--- src/rtl/adc_pkg.sv ---
// Shared ADC result definitions: widths, OSR-mode encodings and the FIFO entry layout.
package adc_pkg;

    localparam int ADC_RESULT_W = 16;
    localparam int OSR_MODE_W   = 3;
    localparam int ENTRY_W      = ADC_RESULT_W + OSR_MODE_W;

    localparam logic [OSR_MODE_W-1:0] OSR_BYPASS = 3'b000;
    localparam logic [OSR_MODE_W-1:0] OSR_4      = 3'b001;
    localparam logic [OSR_MODE_W-1:0] OSR_16     = 3'b010;
    localparam logic [OSR_MODE_W-1:0] OSR_64     = 3'b011;
    localparam logic [OSR_MODE_W-1:0] OSR_256    = 3'b100;

    typedef struct packed {
        logic [OSR_MODE_W-1:0]   mode;
        logic [ADC_RESULT_W-1:0] data;
    } fifo_entry_t;

endpackage

--- src/rtl/adc_sample_fifo_if.sv ---
// Valid/ready read stream carrying one tagged ADC sample from the FIFO head.
interface adc_sample_fifo_if;
    import adc_pkg::*;

    logic                    rd_valid;
    logic                    rd_ready;
    logic [ADC_RESULT_W-1:0] rd_data;
    logic [OSR_MODE_W-1:0]   rd_mode;

    modport master (output rd_valid, output rd_data, output rd_mode, input  rd_ready);
    modport slave  (input  rd_valid, input  rd_data, input  rd_mode, output rd_ready);

endinterface

--- src/rtl/adc_fifo_mem.sv ---
// DEPTH x ENTRY_W flop array with one synchronous write port and one asynchronous read port.
module adc_fifo_mem
    import adc_pkg::*;
#(
    parameter  int DEPTH  = 16,
    localparam int ADDR_W = $clog2(DEPTH)
) (
    input  logic              clk,
    input  logic              we_i,
    input  logic [ADDR_W-1:0] waddr_i,
    input  fifo_entry_t       wdata_i,
    input  logic [ADDR_W-1:0] raddr_i,
    output fifo_entry_t       rdata_o
);

    fifo_entry_t mem_q [DEPTH];

    // NOTE: storage is deliberately not reset; validity comes from the level counter,
    // so stale entries are never presented and the array stays plain enable flops.
    always_ff @(posedge clk) begin
        if (we_i) begin
            mem_q[waddr_i] <= wdata_i;
        end
    end

    assign rdata_o = mem_q[raddr_i];

endmodule

--- src/rtl/adc_sample_fifo.sv ---
// Captures strobed oversampler results with their OSR tag into a FIFO and streams them out,
// with level, sticky overflow and level-threshold interrupt status.
module adc_sample_fifo
    import adc_pkg::*;
#(
    parameter  int DEPTH    = 16,
    localparam int ADDR_W   = $clog2(DEPTH),
    localparam int THRESH_W = $clog2(DEPTH) + 1
) (
    input  logic                    clk,
    input  logic                    rst,
    input  logic                    sample_strobe,
    input  logic [ADC_RESULT_W-1:0] sample_data,
    input  logic [OSR_MODE_W-1:0]   sample_mode,
    adc_sample_fifo_if.master       rd,
    output logic [THRESH_W-1:0]     level,
    input  logic [THRESH_W-1:0]     threshold,
    output logic                    irq,
    output logic                    overflow,
    input  logic                    overflow_clr,
    input  logic                    flush
);

    localparam logic [THRESH_W-1:0] LEVEL_FULL = THRESH_W'(DEPTH);
    localparam logic [THRESH_W-1:0] LEVEL_ONE  = THRESH_W'(1);
    localparam logic [ADDR_W-1:0]   PTR_ONE    = ADDR_W'(1);

    logic [ADDR_W-1:0]   wr_ptr_q, wr_ptr_d;
    logic [ADDR_W-1:0]   rd_ptr_q, rd_ptr_d;
    logic [THRESH_W-1:0] level_q,  level_d;
    logic                irq_q,    irq_d;
    logic                ovf_q,    ovf_d;

    logic        full;
    logic        pop;
    logic        push;
    logic        drop;
    fifo_entry_t wr_entry;
    fifo_entry_t head;

    assign full     = (level_q == LEVEL_FULL);
    assign rd.rd_valid = (level_q != '0);
    assign pop      = rd.rd_valid & rd.rd_ready & ~flush;
    // A full FIFO still accepts a strobe when the head leaves in the same cycle.
    assign push     = sample_strobe & (~full | pop) & ~flush;
    assign drop     = sample_strobe & full & ~pop & ~flush;
    assign wr_entry = '{mode: sample_mode, data: sample_data};

    adc_fifo_mem #(.DEPTH(DEPTH)) u_mem (
        .clk     (clk),
        .we_i    (push),
        .waddr_i (wr_ptr_q),
        .wdata_i (wr_entry),
        .raddr_i (rd_ptr_q),
        .rdata_o (head)
    );

    // NOTE: every next-state signal gets its hold value first, so no path can infer a latch.
    always_comb begin
        wr_ptr_d = wr_ptr_q;
        rd_ptr_d = rd_ptr_q;
        level_d  = level_q;
        ovf_d    = ovf_q;

        if (flush) begin
            wr_ptr_d = '0;
            rd_ptr_d = '0;
            level_d  = '0;
        end else begin
            if (push) wr_ptr_d = wr_ptr_q + PTR_ONE;
            if (pop)  rd_ptr_d = rd_ptr_q + PTR_ONE;
            if (push && !pop)      level_d = level_q + LEVEL_ONE;
            else if (pop && !push) level_d = level_q - LEVEL_ONE;
        end

        // Set beats clear so a drop in the clearing cycle is never lost.
        if (drop)              ovf_d = 1'b1;
        else if (overflow_clr) ovf_d = 1'b0;

        irq_d = (threshold != '0) && (level_d >= threshold);
    end

    // NOTE: sequential state uses non-blocking assignments so all registers update together.
    always_ff @(posedge clk or posedge rst) begin
        if (rst) begin
            wr_ptr_q <= '0;
            rd_ptr_q <= '0;
            level_q  <= '0;
            irq_q    <= 1'b0;
            ovf_q    <= 1'b0;
        end else begin
            wr_ptr_q <= wr_ptr_d;
            rd_ptr_q <= rd_ptr_d;
            level_q  <= level_d;
            irq_q    <= irq_d;
            ovf_q    <= ovf_d;
        end
    end

    assign rd.rd_data = rd.rd_valid ? head.data : '0;
    assign rd.rd_mode = rd.rd_valid ? head.mode : '0;
    assign level      = level_q;
    assign irq        = irq_q;
    assign overflow   = ovf_q;

endmodule
--- src/flat_wrapper.sv ---
// flat-port wrapper written by rule: the top's interface ports become plain ports
module adc_sample_fifo_flat import adc_pkg::*;
#(
    parameter  int DEPTH    = 16,
    localparam int ADDR_W   = $clog2(DEPTH),
    localparam int THRESH_W = $clog2(DEPTH) + 1
)
  (clk, rst, sample_strobe, sample_data, sample_mode, level, threshold, irq, overflow, overflow_clr, flush, rd_rd_valid, rd_rd_data, rd_rd_mode, rd_rd_ready);
  adc_sample_fifo_if rd_i ();
  input  logic clk;
  input  logic rst;
  input  logic sample_strobe;
  input  logic [ADC_RESULT_W-1:0] sample_data;
  input  logic [OSR_MODE_W-1:0] sample_mode;
  output logic [THRESH_W-1:0] level;
  input  logic [THRESH_W-1:0] threshold;
  output logic irq;
  output logic overflow;
  input  logic overflow_clr;
  input  logic flush;
  output wire logic [$bits(rd_i.rd_valid)-1:0] rd_rd_valid;
  output wire logic [$bits(rd_i.rd_data)-1:0] rd_rd_data;
  output wire logic [$bits(rd_i.rd_mode)-1:0] rd_rd_mode;
  input wire logic [$bits(rd_i.rd_ready)-1:0] rd_rd_ready;
  assign rd_rd_valid = rd_i.rd_valid;
  assign rd_rd_data = rd_i.rd_data;
  assign rd_rd_mode = rd_i.rd_mode;
  assign rd_i.rd_ready = rd_rd_ready;
  adc_sample_fifo #(.DEPTH(DEPTH)) u_core (.clk(clk), .rst(rst), .sample_strobe(sample_strobe), .sample_data(sample_data), .sample_mode(sample_mode), .rd(rd_i), .level(level), .threshold(threshold), .irq(irq), .overflow(overflow), .overflow_clr(overflow_clr), .flush(flush));
endmodule
--- config.mk ---
export PLATFORM = ihp-sg13g2
export DESIGN_NAME = adc_sample_fifo_flat
export DESIGN_NICKNAME = d
export VERILOG_FILES = /design/src/rtl/adc_pkg.sv /design/src/rtl/adc_sample_fifo_if.sv /design/src/rtl/adc_fifo_mem.sv /design/src/rtl/adc_sample_fifo.sv /design/src/flat_wrapper.sv
export SDC_FILE = /design/constraint.sdc
export NUM_CORES = 1
export LEC_CHECK = 0
export ABC_AREA = 0
export BUFFER_PORTS_ARGS = -buffer_cell sg13g2_buf_2
export CORE_MARGIN = 18
export CORE_UTILIZATION = 45
export CTS_CLUSTER_DIAMETER = 150
export DETAILED_ROUTE_END_ITERATION = 10
export PLACE_DENSITY = 0.66
export SYNTH_ARGS = -nofsm -noshare
export SYNTH_HDL_FRONTEND = slang
export SYNTH_SLANG_ARGS = --single-unit
--- constraint.sdc ---
create_clock -name clk -period 1.5 [get_ports clk]
set_clock_uncertainty 0.15 [all_clocks]
set_input_delay 0.15 -clock clk [delete_from_list [all_inputs] [get_ports clk]]
set_output_delay 0.15 -clock clk [all_outputs]
set_load 0.005 [all_outputs]
==> reports/summary.txt, run 1 <==
outcome = complete, but fails checks
failing checks = negative setup slack
Netlist Area Pre-Place = 27360 um2
top post-synthesis cells by count = 319 x dfrbpq_1, 305 x mux2_1, 95 x mux4_1
Die ar. = 79860 um2
Worst Path Max Fanout = 8
vias in the first global route = 9835
routed vias/inst = 5.871
Synth Flop Type = dfrbpq_1
Die Wd = 282.6 um
footprint of the multi-input gates = 10550 um2
Filler cells = 2863
Final Instance Count excl. Fillers = 1493
largest net degree at the start of global routing = 9
crit-path cells = buf_16 > buf_16 > mux4_1 > mux4_1 > and2_1 > buf_2
Final nets = 1524
worst slew pin tran = 318.9 ps
CP arrival = 1430 ps
Ports = 57
post-synthesis compound-gate area fraction = 0.6896%
Pins Over Slew Limit = 0
core area = 59570 um2
Inst Count DP = 1387
fmax = 576.9 MHz
DP Worst Slack = -60.80 ps
crit share post-route = 115.6%
first-pass GRT wire length = 75420 um
DRT iter0 DRCs = 308
Metal4 usage = 0.08625%
Syn-to-layout area delta = 25.87%
leakage = 1.853 uW
CTS tree = built
Post-Synthesis Cells = 973
Top Usage Layer GRT = Metal2
initial antenna violation count = 0
max-fanout violation count = 0
# clock sinks = 319
post-synthesis mux area share = 33.45%
XOR/XNOR Fraction of Synth Area = 0.5835%
final hold slack = 52.64 ps
FF-to-FF path depth = 8
vias = 8766
synth top area cells = dfrbpq_1 57%, mux2_1 20%, mux4_1 13%
clock latency on the worst-skew pair = 310 ps
Max VDD drop = 7.278 mV
largest family of logic cells by synthesized area = multiplexers
hold depth = 4
CTS Buffer Depth = 3
die height = 282.6 um
Yosys warning total = 1
Hold Violations, Final = 0
H-tree Lvls = 3
#FFs+latches synth = 319
Worst Setup End Kind = output port
Util after Layout = 57.82%
critical path's slowest cell = mux4_1
CP required = 1200 ps
CTS clock-pin slew for the worst setup and hold paths = 30 ps
Synth cell types = 33
TritonCTS Buffers = 49
Min-Delay Path Class = in2reg
Power Dens Cells = 622.9 nW/um2
clk root buf = buf_8
tap cells = 0
count leader, synth = dfrbpq_1
All-Layer GR Usage = 8.281%
MaxCap Viol Count = 0
final worst path period need = 1733 ps
starting density of the core = 45.93%
sequential-to-total area share from yosys stat = 57.11%
critical path launch point type = flop
final wirelength = 50440 um
grt ovf = 0
HPWL Detailed = 36850 um
share of cells above drive strength 1 = 16.88%
row count = 64
PortBufs = 56
Remaining DRCs = 0
unrepaired setup endpoints after global routing = yes
gp weighted congestion = 0.4514
final setup vio count = 19
Slew headroom = 87.28%
critical path's largest stage delay = 290 ps
DR WL/cell = 33.78 um
storage element area = 15640 um2
# diodes = 0
cell taking the most area after synthesis = dfrbpq_1
syn_area_per_cell = 28.12 um2
Metal3 global-route usage = 13.49%
Initial DRT Pass Iterations = 4
final setup margin = -233.4 ps
Synth top area share = 57.11%
Simple-Gate Fraction of Synth Area = 3.548%
antenna viol nets, final = 0
Metal2 Usage GRT = 20.25%
Crit Path Class = reg2out
-- per-stage QoR --
step | power, uW | instance area, um2 | TNS [ps]
after floorplan | 14110 | 29560 | 0
after global placement | 14600 | 30900 | -1127
after detailed placement | 14630 | 30900 | -1384
after CTS | 21480 | 33920 | -4524
after global routing | 22010 | 34440 | -5593
final | 21450 | 34440 | -3385
-- what timing repair did --
action	CTS	global route
gates resized for setup	41	67
endpoints found under the setup margin	92	279
hold endpoints to repair	64	0
setup buffers	20	19
pin swaps	8	14
gates cloned	0	0
hold buffers	23	0
-- routing by layer --
metal	wire length (um)	up-vias
Metal1	-	4652
Metal2	27200	4041
Metal3	22590	73
Metal4	642	0
Metal5	0	-
-- worst paths after layout --
kind / from / to / slack (ps)
min in group asynchronous: rst / u_core.rd_ptr_q[1] / 170
hold / removal: sample_strobe / u_core.overflow / 50
hold reg to reg: u_core.overflow / u_core.overflow / 150
setup / recovery: u_core.rd_ptr_q[0] / rd_rd_data[12] / -230
setup reg to reg: u_core.level[2] / u_core.irq / 10
max in group asynchronous: rst / u_core.level[3] / 820
-- cell type report --
| type | count | area share (%) |
|---|---|---|
| sequential | 319 | 45.41 |
| clock inverter | 1 | 0.01580 |
| multi-input combinational | 536 | 30.63 |
| clock buffer | 49 | 5.885 |
| inverter | 9 | 0.1422 |
| timing repair buffer | 275 | 11.52 |
| tie | 304 | 6.406 |
-- power by group --
part	internal [uW]	switching, uW	total [uW]
Sequential	12500	248	12700
Clock	4310	2410	6710
Combinational	1300	712	2020
Total	18100	3370	21500
-- cells in the final DEF (no fill, tap or decap), drive strengths merged --
| master | netlist | layout |
|---|---|---|
| dfrbpq | 319 | 319 |
| mux2 | 305 | 305 |
| tiehi | 1 | 304 |
| buf | 108 | 301 |
| mux4 | 95 | 95 |
| and2 | 24 | 24 |
| dlygate4sd3 | 0 | 23 |
| nor2 | 21 | 21 |
| nand2 | 20 | 20 |
| inv | 9 | 10 |
| nand2b | 8 | 8 |
| nor3 | 8 | 8 |
| nand3 | 7 | 7 |
| xnor2 | 7 | 7 |
| nor2b | 7 | 7 |
| a21oi | 6 | 6 |
| o21ai | 5 | 5 |
| xor2 | 4 | 4 |
| a221oi | 4 | 4 |
| nand4 | 3 | 3 |
| or3 | 2 | 2 |
| a21o | 2 | 2 |
| and3 | 2 | 2 |
| nor4 | 2 | 2 |
| or2 | 2 | 2 |
| nand3b | 1 | 1 |
| or4 | 1 | 1 |
-- kinds of logic (layout without fill, tap and decap cells) --
kind of cell	Yosys count	count (layout)
muxes	400	400
DFF	319	319
buffers and inverters	117	334
and+or+nand+nor	108	108
AOI/OAI and AO/OA	17	17
xor gates and xnor gates	11	11
other	1	304
-- critical path: cells and delay by family (launching register included) --
family | cells | cell delay [ps]
buf+inv | 3 | 260
flops | 1 | 220
mux | 2 | 530
simple gates | 1 | 110
-- registers in the layout (all words and copies together) (netlist names) --
signal              flops
u_core.irq              1
u_core.wr_ptr_q         4
u_core.level            5
u_core.overflow         1
u_core.u_mem.mem_q    304
u_core.rd_ptr_q         4
Note: power is estimated with default switching activity, not from simulation.
==> run 2, diff against run 1 <==
- SETUP_SLACK_MARGIN: default -> 0.05
==> run 2 against run 1 <==
Setup slack got worse by 45 ps. The flow still finishes with violations (negative setup slack). Global-route usage decreased by 0.11 points. Wire length about the same. Final cell count increased by 2.9%. First-iteration DRC count increased by 15%.
==> reports/summary.txt, run 2 (same netlist as run 1, synthesis figures left out) <==
core area = 59570 um2 (unchanged)
H-tree Lvls = 3 (unchanged)
Max VDD drop = 5.725 mV (was 7.278 mV)
Die Wd = 282.6 um (unchanged)
DR WL/cell = 32.80 um (was 33.78 um)
Final nets = 1568 (was 1524)
Initial DRT Pass Iterations = 4 (unchanged)
All-Layer GR Usage = 8.173% (was 8.281%)
outcome = complete, but fails checks (unchanged)
grt ovf = 0 (unchanged)
fmax = 562.2 MHz (was 576.9 MHz)
die height = 282.6 um (unchanged)
final hold slack = 53.42 ps (was 52.64 ps)
storage element area = 15640 um2 (about the same)
leakage = 1.819 uW (was 1.853 uW)
CTS clock-pin slew for the worst setup and hold paths = 30 ps (about the same)
CP arrival = 1480 ps (was 1430 ps)
# clock sinks = 319 (unchanged)
final setup margin = -278.8 ps (was -233.4 ps)
max reg flops = 304 (unchanged)
CTS tree = built (unchanged)
tap cells = 0 (unchanged)
clk root buf = buf_8 (unchanged)
DRT iter0 DRCs = 355 (was 308)
unrepaired setup endpoints after global routing = yes (unchanged)
Power Dens Cells = 601.3 nW/um2 (was 622.9 nW/um2)
Hold Violations, Final = 0 (unchanged)
Die ar. = 79860 um2 (unchanged)
commonest non-fill, non-tap cells in the layout = 314 x dfrbpq_1, 305 x mux2_1, 304 x tiehi, 97 x buf_1, 95 x mux4_1 (was 313 x dfrbpq_1, 305 x mux2_1, 304 x tiehi, 95 x mux4_1, 85 x buf_2)
Final TNS setup = -4619 ps (was -3385 ps)
Largest Register = u_core.u_mem.mem_q (unchanged)
critical path's largest stage delay = 240 ps (was 290 ps)
# diodes = 0 (unchanged)
Post-DP Area = 31330 um2 (was 30900 um2)
Crit Path Class = reg2out (unchanged)
commonest non-fill, non-tap cell in the layout = dfrbpq_1 (unchanged)
Slew headroom = 90.19% (was 87.28%)
crit share post-route = 118.6% (was 115.6%)
starting density of the core = 45.93% (unchanged)
critical path launch point type = flop (unchanged)
Ports = 57 (unchanged)
WP buf/inv = 4 (was 3)
critical path's top delay family = multiplexers (unchanged)
MaxCap Viol Count = 0 (unchanged)
routed vias/inst = 5.813 (was 5.871)
clock latency on the worst-skew pair = 310 ps (about the same)
final wirelength = 50410 um (was 50440 um)
Syn-to-layout area delta = 30.97% (was 25.87%)
WL Metal4 = 252 um (was 642 um)
vias = 8934 (was 8766)
first-pass GRT wire length = 75020 um (was 75420 um)
vias in the first global route = 9888 (was 9835)
Inst Count DP = 1413 (was 1387)
final setup vio count = 36 (was 19)
HPWL Detailed = 36490 um (was 36850 um)
failing checks = negative setup slack (unchanged)
initial antenna violation count = 0 (unchanged)
gp weighted congestion = 0.4506 (was 0.4514)
PortBufs = 56 (unchanged)
DP Worst Slack = -317.9 ps (was -60.80 ps)
CTS Buffer Depth = 3 (unchanged)
design area = 35840 um2 (was 34440 um2)
worst slew pin tran = 246.0 ps (was 318.9 ps)
share of cells above drive strength 1 = 18.61% (was 16.88%)
Pins Over Slew Limit = 0 (unchanged)
final worst path period need = 1779 ps (was 1733 ps)
largest net degree at the start of global routing = 9 (unchanged)
Worst Path Max Fanout = 8 (unchanged)
Metal3 wirelength from detailed routing = 22450 um (was 22590 um)
antenna viol nets, final = 0 (unchanged)
CP required = 1200 ps (about the same)
critical path's slowest cell = dfrbpq_2 (was mux4_1)
Worst Setup End Kind = output port (unchanged)
crit-path cells = buf_16 > buf_16 > buf_1 > mux4_1 > mux4_1 > and2_2 > buf_2 (was buf_16 > buf_16 > mux4_1 > mux4_1 > and2_1 > buf_2)
Filler cells = 2688 (was 2863)
Remaining DRCs = 0 (unchanged)
row count = 64 (unchanged)
Final Instance Count excl. Fillers = 1537 (was 1493)
max-fanout violation count = 0 (unchanged)
DRT Metal2 WL = 27710 um (was 27200 um)
Min-Delay Path Class = in2reg (unchanged)
footprint of the multi-input gates = 10550 um2 (about the same)
TritonCTS Buffers = 49 (unchanged)
[run 2: cell types whose count changed in the layout (fill, tap and decap cells not counted), sizes merged]
cell	before	now
buf	301	348
dlygate4sd3	23	20
[run 2: area by class of cell]
cell class | count | share of cell area, %
clock inverter | 1 | 0.01519
tie | 304 | 6.157
inverter | 9 | 0.1418
multi-input combinational | 536 | 29.45
sequential | 319 | 43.63
timing repair buffer | 319 | 14.95
clock buffer | 49 | 5.655
[run 2: path summary, 6_finish.rpt]
path	startpoint	to	slack [ps]	cells past startpoint
max	u_core.rd_ptr_q[0]	rd_rd_mode[1]	-280	7
max in group asynchronous	rst	u_core.irq	860	3
min	sample_strobe	u_core.overflow	50	4
min reg2reg	u_core.overflow	u_core.overflow	140	2
min in group asynchronous	rst	u_core.wr_ptr_q[3]	130	2
max reg2reg	u_core.level[3]	u_core.irq	-50	10
[run 2: where the power goes]
part | switching (uW) | internal [uW]
logic | 717 | 1340
registers | 253 | 12500
clock network | 2450 | 4310
[run 2: per-stage QoR]
stage	power, uW	utilization (%)
after global routing	22090	60.16
after detailed placement	14640	52.60
after CTS	21520	58.19
final	21550	60.16
after global placement	14620	52.60
after floorplan	14110	-
[run 2: worst reg2reg max path: stages (launching register included)]
cell	delay, ps
dfrbpq_2	200
buf_8	80
nor3_2	100
buf_1	90
buf_2	80
o21ai_1	70
a221oi_1	210
a21o_1	120
a221oi_1	90
o21ai_1	130
nand4_1	90
[run 2: layer usage]
layer   GRT usage (%)  share of wire (%)  vias to the layer above
Metal2          19.96                 55                     4127
Metal5              0                  0                        -
Metal1              -                  -                     4755
Metal4              0               0.50                        0
Metal3          13.40                 45                       52
[run 2: repair_timing]
item	in CTS	in global routing
setup buffers	33	28
pin swaps	30	11
setup endpoints to repair	217	261
hold buffers	20	0
resized for setup	81	87
hold endpoints to repair	59	0
